===== src/rtl/vga_draw_pkg.sv =====
// Shared constants and types for the VGA drawing path: screen geometry,
// field widths, palette and the block-draw FSM states.
package vga_draw_pkg;

    localparam int SCREEN_W = 160;
    localparam int SCREEN_H = 120;
    localparam int X_W      = 8;
    localparam int Y_W      = 7;
    localparam int COLOUR_W = 3;
    localparam int TILE     = 5;

    localparam logic [COLOUR_W-1:0] FLOOR  = 3'b000;
    localparam logic [COLOUR_W-1:0] WALL   = 3'b111;
    localparam logic [COLOUR_W-1:0] LOSE   = 3'b100;
    localparam logic [COLOUR_W-1:0] WIN    = 3'b010;
    localparam logic [COLOUR_W-1:0] PLAYER = 3'b001;

    typedef enum logic {
        IDLE,
        DRAW
    } draw_state_t;

    // Coordinates carry one extra bit so a block hanging past the edge
    // cannot wrap back onto the visible area.
    function automatic logic on_screen(input logic [X_W:0] x, input logic [Y_W:0] y);
        return (x < (X_W+1)'(SCREEN_W)) && (y < (Y_W+1)'(SCREEN_H));
    endfunction

endpackage


===== src/rtl/rr_pick.sv =====
// Combinational round-robin selector: searches last+1, last+2, ... mod NREQ
// and returns the first requester found as one-hot plus its index.
module rr_pick #(
    parameter int NREQ  = 3,
    parameter int IDX_W = (NREQ > 1) ? $clog2(NREQ) : 1
) (
    input  logic [NREQ-1:0]  req,
    input  logic [IDX_W-1:0] last,
    output logic [NREQ-1:0]  winner,
    output logic [IDX_W-1:0] winner_idx,
    output logic             valid
);

    logic [IDX_W-1:0] idx;

    always_comb begin
        // NOTE: every output gets a default before the search so no path leaves one unassigned (no latch).
        winner     = '0;
        winner_idx = '0;
        valid      = 1'b0;
        idx        = '0;
        // Walk from the farthest candidate to the nearest so the nearest hit overrides.
        for (int off = NREQ; off >= 1; off--) begin
            idx = IDX_W'((int'(last) + off) % NREQ);
            if (req[idx]) begin
                winner      = '0;
                winner[idx] = 1'b1;
                winner_idx  = idx;
                valid       = 1'b1;
            end
        end
    end

endmodule


===== src/rtl/block_plot_arbiter.sv =====
// Shares the VGA adapter write port among several block requesters; each grant
// expands one TILE x TILE block into single-pixel plots, paced by step and clipped.
module block_plot_arbiter #(
    parameter int NREQ = 3,
    parameter int TILE = vga_draw_pkg::TILE
) (
    input  logic                                   clock,
    input  logic                                   resetn,
    input  logic [NREQ-1:0]                        req,
    input  logic [NREQ*vga_draw_pkg::X_W-1:0]      req_x,
    input  logic [NREQ*vga_draw_pkg::Y_W-1:0]      req_y,
    input  logic [NREQ*vga_draw_pkg::COLOUR_W-1:0] req_colour,
    input  logic                                   step,
    output logic [NREQ-1:0]                        gnt,
    output logic [NREQ-1:0]                        done,
    output logic                                   busy,
    output logic [vga_draw_pkg::X_W-1:0]           x_out,
    output logic [vga_draw_pkg::Y_W-1:0]           y_out,
    output logic [vga_draw_pkg::COLOUR_W-1:0]      colour,
    output logic                                   plot
);

    import vga_draw_pkg::*;

    localparam int LAST_W = (NREQ > 1) ? $clog2(NREQ) : 1;
    localparam int CNT_W  = (TILE > 1) ? $clog2(TILE) : 1;
    localparam logic [CNT_W-1:0]  CNT_LAST   = CNT_W'(TILE - 1);
    localparam logic [LAST_W-1:0] LAST_RESET = LAST_W'(NREQ - 1);

    draw_state_t          state;
    logic [LAST_W-1:0]    last;
    logic [NREQ-1:0]      owner;
    logic [X_W-1:0]       ox;
    logic [Y_W-1:0]       oy;
    logic [COLOUR_W-1:0]  oc;
    logic [CNT_W-1:0]     cx;
    logic [CNT_W-1:0]     cy;

    logic [NREQ-1:0]      pick;
    logic [LAST_W-1:0]    pick_idx;
    logic                 pick_valid;
    logic [X_W-1:0]       sel_x;
    logic [Y_W-1:0]       sel_y;
    logic [COLOUR_W-1:0]  sel_colour;
    logic [X_W:0]         pix_x;
    logic [Y_W:0]         pix_y;

    rr_pick #(
        .NREQ  (NREQ),
        .IDX_W (LAST_W)
    ) u_rr_pick (
        .req        (req),
        .last       (last),
        .winner     (pick),
        .winner_idx (pick_idx),
        .valid      (pick_valid)
    );

    // One-hot AND-OR mux of the winner's origin and colour.
    always_comb begin
        sel_x      = '0;
        sel_y      = '0;
        sel_colour = '0;
        for (int i = 0; i < NREQ; i++) begin
            if (pick[i]) begin
                sel_x      = req_x[i*X_W +: X_W];
                sel_y      = req_y[i*Y_W +: Y_W];
                sel_colour = req_colour[i*COLOUR_W +: COLOUR_W];
            end
        end
    end

    assign pix_x = {1'b0, ox} + {{(X_W + 1 - CNT_W){1'b0}}, cx};
    assign pix_y = {1'b0, oy} + {{(Y_W + 1 - CNT_W){1'b0}}, cy};

    always_ff @(posedge clock or negedge resetn) begin
        if (!resetn) begin
            state  <= IDLE;
            last   <= LAST_RESET;
            owner  <= '0;
            ox     <= '0;
            oy     <= '0;
            oc     <= '0;
            cx     <= '0;
            cy     <= '0;
            gnt    <= '0;
            done   <= '0;
            busy   <= 1'b0;
            x_out  <= '0;
            y_out  <= '0;
            colour <= '0;
            plot   <= 1'b0;
        end else begin
            // NOTE: non-blocking assignments throughout so every register samples pre-edge values.
            gnt  <= '0;
            done <= '0;
            plot <= 1'b0;
            case (state)
                IDLE: begin
                    if (pick_valid) begin
                        ox    <= sel_x;
                        oy    <= sel_y;
                        oc    <= sel_colour;
                        cx    <= '0;
                        cy    <= '0;
                        last  <= pick_idx;
                        owner <= pick;
                        gnt   <= pick;
                        busy  <= 1'b1;
                        state <= DRAW;
                    end
                end
                DRAW: begin
                    if (step) begin
                        // Off-screen pixels still consume a step but leave the port untouched.
                        if (on_screen(pix_x, pix_y)) begin
                            x_out  <= pix_x[X_W-1:0];
                            y_out  <= pix_y[Y_W-1:0];
                            colour <= oc;
                            plot   <= 1'b1;
                        end
                        if (cx == CNT_LAST) begin
                            cx <= '0;
                            if (cy == CNT_LAST) begin
                                done  <= owner;
                                busy  <= 1'b0;
                                state <= IDLE;
                            end else begin
                                cy <= cy + 1'b1;
                            end
                        end else begin
                            cx <= cx + 1'b1;
                        end
                    end
                end
                default: state <= IDLE;
            endcase
        end
    end

endmodule


===== config.mk =====
export PLATFORM = ihp-sg13g2
export DESIGN_NAME = block_plot_arbiter
export DESIGN_NICKNAME = d
export VERILOG_FILES = /design/src/rtl/vga_draw_pkg.sv /design/src/rtl/rr_pick.sv /design/src/rtl/block_plot_arbiter.sv
export SDC_FILE = /design/constraint.sdc
export NUM_CORES = 1
export LEC_CHECK = 0
export BUFFER_PORTS_ARGS = -buffer_cell sg13g2_buf_4
export CAP_MARGIN = 20
export CORE_AREA = 30 30 167 129
export DETAILED_ROUTE_END_ITERATION = 16
export DIE_AREA = 0 0 197 159
export MAX_ROUTING_LAYER = Metal4
export SKIP_LAST_GASP = 1
export SYNTH_ARGS = -nofsm -noshare
export SYNTH_HDL_FRONTEND = slang
export SYNTH_SLANG_ARGS = --single-unit

===== constraint.sdc =====
create_clock -name clock -period 2.8 [get_ports clock]
set_clock_uncertainty 0.1 [all_clocks]
set_input_delay 0.28 -clock clock [delete_from_list [all_inputs] [get_ports clock]]
set_output_delay 0.28 -clock clock [all_outputs]
set_load 0.005 [all_outputs]

==> reports/summary.txt, run 1 <==
status -> completed
YS warnings -> 1
Initial DRT Pass Iterations -> 4
Synth Cell Area -> 5140 µm²
Port Buffers -> 85
Fill cells -> 765
Initial Utilization -> 38.4%
CTS tree -> built
Critical Path Start Type -> register
Max Freq -> 0.584 GHz
# diodes -> 0
Via density -> 5.95
Worst Reg-to-Reg Cells -> 6
Unique masters post-synth -> 27
share of post-route cells with drive strength above 1 -> 24.2%
fin crit share -> 61.2%
worst-margin pin slew -> 520 ps
max-fanout violation count -> 0
core area -> 13,400 µm²
Synth area leader -> dfrbpq_1
Peak VDD IR -> 3.64 mV
Slew headroom -> 79.2%
Bufs on Longest Clock Path -> 2
dominant synthesized flop cell -> dfrbpq_1
vias in the first global route -> 2,520
unrepaired setup endpoints after global routing -> no
post-cts sizing count -> 0
Post-synth top cells -> dfrbpq_1 (55), nand2_1 (28), o21ai_1 (28)
CTS sink count -> 55
final routed DRC violation total -> 0
clock insertion delay at the later pin of the skew report -> 240 ps
PnR worst setup slack -> 1090 ps
cts bufs inserted -> 9
Power Total -> 2.61 mW
PwrDens -> 401 nW/µm²
Setup Fix Bufs, Post-CTS -> 0
leakage power -> 473 nW
die width -> 197 µm
critical path class -> reg2reg
Seq cells post-synth -> 55
HPWL Detailed -> 9890 µm
Setup TNS -> 0 ps
Vias -> 2,339
Final nets -> 454
drt wl/cell -> 30.0 µm
worst hold path class -> in2reg
Crit. End Element -> register
die height -> 159 µm
area of the multi-input gates -> 2220 µm²
Final setup viols -> 0
Synth area leaders -> dfrbpq_1 (52%), mux2_1 (6.0%), o21ai_1 (4.9%)
antenna violations before repair -> 0
cell with the most instances after synthesis -> dfrbpq_1
H-Tree Depth -> 3
Slew Limit Fails -> 0
post-synth top area share -> 52.4%
Routed WL -> 11,800 µm
gr usage total -> 6.95%
Root Driver -> buf_4
number of max-cap violations -> 0
post-route ant nets -> 0
Worst Hold Path Cells -> 3
Clk pin slew, worst setup/hold paths -> 50 ps
CP Data Arrival Time -> 1730 ps
Mapped Nets -> 349
I/O pin count -> 86
grt ovf -> 0
pre-CTS setup slack -> 1090 ps
DRT iter0 DRCs -> 101
Fin. Hold Viols -> 0
Syn-to-layout area delta -> 26.9%
final core utilization -> 48.7%
Req. time, crit path -> 2820 ps
RD Place Congestion -> 0.651
num tapcells -> 0
Syn Area/Cell -> 17.8 µm²
die area -> 31,300 µm²
Seq/Total Area, Yosys -> 52.4%
Seq. cell area -> 2690 µm²
crit-path max FO -> 8
first-pass GRT wire length -> 17,400 µm
cts hold-fix bufs -> 0
std cell rows -> 26
largest net degree at the start of global routing -> 9
post-synthesis cell count -> 289
Final min period -> 1710 ps
==> logic make-up after synthesis <==
| kind of cell | share of synthesized area (%) |
|---|---|
| DFF | 52.4 |
| xor gates and xnor gates | 5.37 |
| buffers and inverters | 4.38 |
| AOI/OAI and AO/OA | 15.1 |
| and+or+nand+nor | 16.8 |
| muxes | 6.00 |
==> area by class of cell <==
| class | instances | share of cell area [%] |
|---|---|---|
| clock buffers | 9 | 2.00 |
| clock inverters | 1 | 0.0834 |
| inverters | 13 | 1.08 |
| multi-input cells | 207 | 34.0 |
| flip-flops and latches | 55 | 41.3 |
| repair buffers | 108 | 21.5 |
==> layout by cell type, fill, tap and decap left out <==
cell type / instances
a21o_1: 7
a21oi_1: 14
a21oi_2: 1
a221oi_1: 17
a22oi_1: 4
and2_1: 18
and3_1: 2
and4_1: 2
buf_1: 23
buf_4: 94
dfrbpq_1: 55
inv_1: 14
mux2_1: 17
nand2_1: 28
nand2b_1: 2
nand3_1: 19
nand3b_1: 1
nand4_1: 3
nor2_1: 13
nor2b_1: 3
nor3_1: 4
nor4_1: 1
o21ai_1: 28
or2_1: 4
xnor2_1: 12
xor2_1: 7
==> sequential cells by signal, summed over array words and instances (netlist names) <==
name    count
last        2
busy        1
done        3
gnt         3
colour      3
owner       2
cx          3
plot        1
ox          8
cy          3
oy          7
y_out       7
x_out       8
state       1
oc          3
==> path summary, 6_finish.rpt <==
check,start,to,slack [ps]
max in group asynchronous,resetn,y_out[5],1690
worst min register to register,owner[2],done[2],170
min in group asynchronous,resetn,gnt[0],150
worst max register to register,ox[0],y_out[0],1090
worst min-delay path,req_x[2],ox[2],130
worst max-delay path,ox[0],y_out[0],1090
==> worst max-delay path, cell delays in order (launching register included) <==
cell and delay (ps):
dfrbpq_1 220, a21o_1 150, a221oi_1 350, o21ai_1 210
a21oi_2 140, buf_1 220, mux2_1 200
==> where the power goes <==
part	internal, mW	switching [mW]
Clock	0.120	0.163
Sequential	1.45	0.166
Combinational	0.403	0.311
Total	1.97	0.639
==> metrics by stage <==
stage,cells,hold WS (ps),instance area (µm²)
2_1_floorplan,289,154,5140
3_3_place_gp,383,159,6390
3_5_place_dp,383,160,6390
4_1_cts,393,117,6520
5_1_grt,393,118,6520
6_report,393,125,6520
==> per-layer routing <==
layer | up-vias | global-route usage [%] | routed length [µm]
Metal5 | - | - | 0
Metal4 | 0 | 0 | 42
Metal3 | 20 | 8.84 | 5510
Metal2 | 1043 | 11.5 | 6240
Metal1 | 1276 | - | -
No activity file was read; power rests on OpenSTA's default activity.
==> run 2, diff against run 1 <==
==> constraint.sdc (replaced) <==
create_clock -name clock -period 1.6 [get_ports clock]
set_clock_uncertainty 0.1 [all_clocks]
set_input_delay 0.16 -clock clock [delete_from_list [all_inputs] [get_ports clock]]
set_output_delay 0.16 -clock clock [all_outputs]
set_load 0.005 [all_outputs]
==> run 2 against run 1 <==
Compared with the run above:
- maximum frequency rose by 21%
- sequential power grew 75%
- via count up 3.2%
- die area unchanged
- largest cell class unchanged
- highest routed layer unchanged
==> reports/summary.txt, run 2 (synthesis gave the netlist of run 1 again) <==
grt ovf -> 0 (unchanged)
final routed DRC violation total -> 0 (unchanged)
gr usage total -> 7.18% (was 6.95%)
CTS tree -> built (unchanged)
vias in the first global route -> 2,712 (was 2,520)
clock insertion delay at the later pin of the skew report -> 240 ps (about the same)
Routed WL -> 12,100 µm (was 11,800 µm)
die area -> 31,300 µm² (unchanged)
std cell rows -> 26 (unchanged)
commonest non-fill, non-tap cells in the layout -> buf_4 (94), dfrbpq_1 (55), nand2_1 (28), o21ai_1 (28), buf_1 (26) (was buf_4 (94), dfrbpq_1 (55), nand2_1 (28), o21ai_1 (28), buf_1 (23))
# diodes -> 0 (unchanged)
Final nets -> 468 (was 454)
cts bufs inserted -> 9 (unchanged)
Fill cells -> 764 (was 765)
post-route ant nets -> 0 (unchanged)
Initial Utilization -> 38.4% (unchanged)
critical path class -> reg2reg (unchanged)
pre-CTS setup slack -> 193 ps (was 1090 ps)
Power Total -> 4.63 mW (was 2.61 mW)
status -> completed (unchanged)
Crit. End Element -> register (unchanged)
Max Freq -> 0.707 GHz (was 0.584 GHz)
design area -> 6710 µm² (was 6520 µm²)
max-fanout violation count -> 0 (unchanged)
Layout Cells excl Fill -> 407 (was 393)
hold_ws -> 10.0 ps (was 125 ps)
Post-DP Area -> 6490 µm² (was 6390 µm²)
number of max-cap violations -> 0 (unchanged)
largest net degree at the start of global routing -> 9 (unchanged)
post-placement cell count -> 392 (was 383)
Req. time, crit path -> 1620 ps (was 2820 ps)
Clk pin slew, worst setup/hold paths -> 50 ps (about the same)
num tapcells -> 0 (unchanged)
Fin. Hold Viols -> 0 (unchanged)
Setup Fix Bufs, Post-CTS -> 0 (unchanged)
Root Driver -> buf_4 (unchanged)
unrepaired setup endpoints after global routing -> no (unchanged)
top flop regs -> ox: 8 flops, x_out: 8 flops (unchanged)
worst-margin pin slew -> 443 ps (was 520 ps)
Initial DRT Pass Iterations -> 4 (unchanged)
Peak VDD IR -> 14.2 mV (was 3.64 mV)
Bufs on Longest Clock Path -> 2 (unchanged)
fin crit share -> 88.5% (was 61.2%)
die width -> 197 µm (unchanged)
HPWL Detailed -> 10,100 µm (was 9890 µm)
first-pass GRT wire length -> 18,200 µm (was 17,400 µm)
antenna violations before repair -> 0 (unchanged)
DRT iter0 DRCs -> 103 (was 101)
share of post-route cells with drive strength above 1 -> 24.8% (was 24.2%)
CP Data Arrival Time -> 1440 ps (was 1730 ps)
PwrDens -> 690 nW/µm² (was 401 nW/µm²)
H-Tree Depth -> 3 (unchanged)
core area -> 13,400 µm² (unchanged)
crit-path max FO -> 8 (unchanged)
worst hold path class -> in2reg (unchanged)
Syn-to-layout area delta -> 30.5% (was 26.9%)
Final min period -> 1420 ps (was 1710 ps)
Slew headroom -> 82.3% (was 79.2%)
Vias -> 2,414 (was 2,339)
Final setup viols -> 0 (unchanged)
CTS sink count -> 55 (unchanged)
Setup TNS -> 0 ps (unchanged)
Via density -> 5.93 (was 5.95)
die height -> 159 µm (unchanged)
commonest non-fill, non-tap cell in the layout -> buf_4 (unchanged)
Port Buffers -> 85 (unchanged)
I/O pin count -> 86 (unchanged)
PnR worst setup slack -> 185 ps (was 1090 ps)
drt wl/cell -> 29.7 µm (was 30.0 µm)
leakage power -> 463 nW (was 473 nW)
final core utilization -> 50.1% (was 48.7%)
Slew Limit Fails -> 0 (unchanged)
RD Place Congestion -> 0.655 (was 0.651)
Critical Path Start Type -> register (unchanged)
## run 2: cell types whose count changed in the layout (fill, tap and decap cells not counted)
| cell | previous run | this run |
|---|---|---|
| buf_8 | 0 | 2 |
| dlygate4sd3_1 | 0 | 5 |
| buf_1 | 23 | 26 |
| buf_2 | 0 | 4 |
## run 2: layout make-up
cell class                      instances  area, µm²  area share (%)
Sequential cell                        55       2690            40.2
Multi-Input combinational cell        207       2220            33.1
Timing Repair Buffer                  122       1590            23.7
Clock buffer                            9        131            1.95
Inverter                               13       70.8            1.05
Clock inverter                          1       5.44          0.0811
## run 2: where the power goes
group          internal, mW  switching (mW)
clock                 0.210           0.299
combinational         0.736           0.550
sequential             2.54           0.294
## run 2: metal layers
metal	share of wire [%]	GRT usage, %	wire length (µm)
Metal4	1.0	0	127
Metal2	50	11.3	6110
Metal3	48	9.62	5870
Metal5	0	-	0
## run 2: worst paths after layout
kind                       cells past startpoint  slack [ps]       end          start
min in group asynchronous                      2         390   last[1]         resetn
setup reg to reg                               6         180  y_out[6]          ox[0]
hold / removal                                 3          10     oc[2]  req_colour[2]
setup / recovery                               6         180  y_out[6]          ox[0]
max in group asynchronous                      4         540  x_out[5]         resetn
hold reg to reg                                1         170   done[2]       owner[2]
## run 2: repair_timing
item | in CTS | in global routing
hold endpoints to repair | 3 | 3
gates resized for setup | 0 | 0
hold buffers | 3 | 2
## run 2: worst max-delay path, cell delays in order, from the launching register on
cell and delay (ps):
dfrbpq_1 220, a21o_1 150, a221oi_1 190, o21ai_1 150
a21oi_2 200, buf_8 140, mux2_1 150
==> run 3, diff against run 2 <==
--- a/config.mk
+++ b/config.mk
@@ -5,12 +5,13 @@
 export SDC_FILE = /design/constraint.sdc
 export NUM_CORES = 1
 export LEC_CHECK = 0
-export BUFFER_PORTS_ARGS = -buffer_cell sg13g2_buf_4
+export BUFFER_PORTS_ARGS = -buffer_cell sg13g2_buf_2
 export CAP_MARGIN = 20
 export CORE_AREA = 30 30 167 129
 export DETAILED_ROUTE_END_ITERATION = 16
 export DIE_AREA = 0 0 197 159
 export MAX_ROUTING_LAYER = Metal4
+export PLACE_DENSITY = 0.66
 export SKIP_LAST_GASP = 1
 export SYNTH_ARGS = -nofsm -noshare
 export SYNTH_HDL_FRONTEND = slang
==> constraint.sdc (replaced) <==
create_clock -name clock -period 1.3 [get_ports clock]
set_clock_uncertainty 0.1 [all_clocks]
set_input_delay 0.13 -clock clock [delete_from_list [all_inputs] [get_ports clock]]
set_output_delay 0.13 -clock clock [all_outputs]
set_load 0.005 [all_outputs]
==> run 3 against run 2 <==
Compared with the run above:
- highest routed layer unchanged
- via count up 8.7%
- hold slack better by 12 ps
- non-clock buffer count up 41
- critical path type unchanged
- final cell count is 10% higher
- maximum frequency increased by 10%
- largest cell class unchanged
- largest power group unchanged
- clock power increased by 19%
- critical endpoint is now y_out[2]
==> reports/summary.txt, run 3 (synthesis gave the netlist of run 1 again) <==
status -> completed (unchanged)
pre-CTS setup slack -> -18.6 ps (was 193 ps)
PwrDens -> 859 nW/µm² (was 690 nW/µm²)
Final setup viols -> 0 (unchanged)
Final min period -> 1280 ps (was 1420 ps)
PnR worst setup slack -> 18.1 ps (was 185 ps)
num tapcells -> 0 (unchanged)
Slew Limit Fails -> 0 (unchanged)
RD Place Congestion -> 0.657 (was 0.655)
P_sw -> 1.45 mW (was 1.14 mW)
final core utilization -> 50.1% (about the same)
antenna violations before repair -> 0 (unchanged)
Vias -> 2,623 (was 2,414)
Power Total -> 5.77 mW (was 4.63 mW)
Initial Utilization -> 38.4% (unchanged)
share of post-route cells with drive strength above 1 -> 27.0% (was 24.8%)
crit-path max FO -> 6 (was 8)
number of max-cap violations -> 0 (unchanged)
combinational share of power -> 30.6% (was 27.8%)
switching portion of total power -> 25.1% (was 24.7%)
Slew headroom -> 91.0% (was 82.3%)
routed wl Metal3 -> 5920 µm (was 5870 µm)
Via density -> 5.85 (was 5.93)
worst hold path class -> in2reg (unchanged)
Routed WL -> 12,700 µm (was 12,100 µm)
die area -> 31,300 µm² (unchanged)
post-route ant nets -> 0 (unchanged)
Root Driver -> buf_4 (unchanged)
CTS tree -> built (unchanged)
CP Data Arrival Time -> 1300 ps (was 1440 ps)
Bufs on Longest Clock Path -> 2 (unchanged)
final routed DRC violation total -> 0 (unchanged)
leakage power -> 457 nW (was 463 nW)
Peak VDD IR -> 6.41 mV (was 14.2 mV)
Int Power -> 4.32 mW (was 3.49 mW)
Crit. End Element -> register (unchanged)
CTS sink count -> 55 (unchanged)
Final nets -> 509 (was 468)
first-pass GRT wire length -> 19,100 µm (was 18,200 µm)
H-Tree Depth -> 3 (unchanged)
max-fanout violation count -> 0 (unchanged)
Metal2 WL -> 6440 µm (was 6110 µm)
DRT iter0 DRCs -> 107 (was 103)
Metal4 routed WL -> 309 µm (was 127 µm)
clock insertion delay at the later pin of the skew report -> 230 ps (was 240 ps)
die height -> 159 µm (unchanged)
Syn-to-layout area delta -> 30.7% (was 30.5%)
highest routed layer -> Metal4 (unchanged)
top flop regs -> ox: 8 flops, x_out: 8 flops (unchanged)
cts bufs inserted -> 9 (unchanged)
largest net degree at the start of global routing -> 9 (unchanged)
core area -> 13,400 µm² (unchanged)
gr usage total -> 7.41% (was 7.18%)
I/O pin count -> 86 (unchanged)
HPWL Detailed -> 10,500 µm (was 10,100 µm)
Req. time, crit path -> 1320 ps (was 1620 ps)
Max Freq -> 0.780 GHz (was 0.707 GHz)
Clk pin slew, worst setup/hold paths -> 50 ps (about the same)
Setup TNS -> 0 ps (unchanged)
drt wl/cell -> 28.3 µm (was 29.7 µm)
worst-margin pin slew -> 225 ps (was 443 ps)
Fin. Hold Viols -> 0 (unchanged)
Fill cells -> 789 (was 764)
Seq pwr share -> 59.0% (was 61.2%)
Port Buffers -> 85 (unchanged)
unrepaired setup endpoints after global routing -> yes (was no)
Clk network pwr share -> 10.5% (was 11.0%)
# diodes -> 0 (unchanged)
Critical Path Start Type -> register (unchanged)
commonest non-fill, non-tap cell in the layout -> buf_2 (was buf_4)
grt ovf -> 0 (unchanged)
commonest non-fill, non-tap cells in the layout -> buf_2 (96), dfrbpq_1 (51), buf_1 (48), nand2_1 (28), o21ai_1 (28) (was buf_4 (94), dfrbpq_1 (55), nand2_1 (28), o21ai_1 (28), buf_1 (26))
std cell rows -> 26 (unchanged)
fin crit share -> 98.6% (was 88.5%)
Initial DRT Pass Iterations -> 4 (unchanged)
die width -> 197 µm (unchanged)
vias in the first global route -> 2,809 (was 2,712)
critical path class -> reg2reg (unchanged)
## run 3: cell types whose count changed in the layout (fill, tap and decap cells not counted), moves of 4 or more
cell,previous run,this run
dfrbpq_2,0,4
buf_2,4,96
buf_8,2,6
buf_4,94,11
dlygate4sd3_1,5,11
buf_1,26,48
dfrbpq_1,55,51
## run 3: worst max-delay path: stages (launching register included)
cell      delay (ps)
dfrbpq_2         190
a21o_1           130
a221oi_1         190
o21ai_1          120
a21oi_2           90
buf_2            100
buf_8             80
mux2_1           150
## run 3: worst paths after layout
check / start / end / slack, ps / cells after the start
max: ox[0] / y_out[2] / 20 / 7
min: req_colour[6] / oc[0] / 20 / 3
max reg2reg: ox[0] / y_out[2] / 20 / 7
min reg2reg: owner[0] / done[0] / 170 / 1
max in group asynchronous: resetn / oy[4] / 650 / 3
min in group asynchronous: resetn / done[2] / 40 / 1
## run 3: cell type report
cell class | instances | area [µm²] | area share [%]
Clock buffer | 9 | 131 | 1.94
Clock inverter | 1 | 5.44 | 0.0810
Inverter | 13 | 70.8 | 1.05
Multi-Input combinational cell | 207 | 2240 | 33.3
Sequential cell | 55 | 2700 | 40.2
Timing Repair Buffer | 163 | 1570 | 23.4
## run 3: what timing repair did
action,in CTS,in global routing
setup buffers,1,8
endpoints found under the hold margin,6,0
hold buffers,11,0
resized for setup,3,11
endpoints found under the setup margin,16,31
pin swaps,2,5
## run 3: per-stage QoR
step                std cells  area, µm²  hold slack (ps)
CTS                       440       6590             10.3
global placement          418       6260              160
floorplan                 289       5140              127
finish                    448       6720             22.5
global route              448       6720             7.70
detailed placement        418       6260              158
## run 3: power by group through the flow
stage	Clock [mW]	Sequential (mW)	Combinational (mW)
2_1_floorplan	0	3.41	1.04
5_1_grt	0.670	3.45	1.97
3_5_place_dp	0	3.43	1.67
3_3_place_gp	0	3.43	1.64
4_1_cts	0.623	3.40	1.71
6_report	0.604	3.40	1.76
## run 3: routing by layer
metal	global-route usage [%]	up-vias
Metal5	-	-
Metal4	0	0
Metal3	9.43	51
Metal2	12.2	1180
Metal1	-	1392
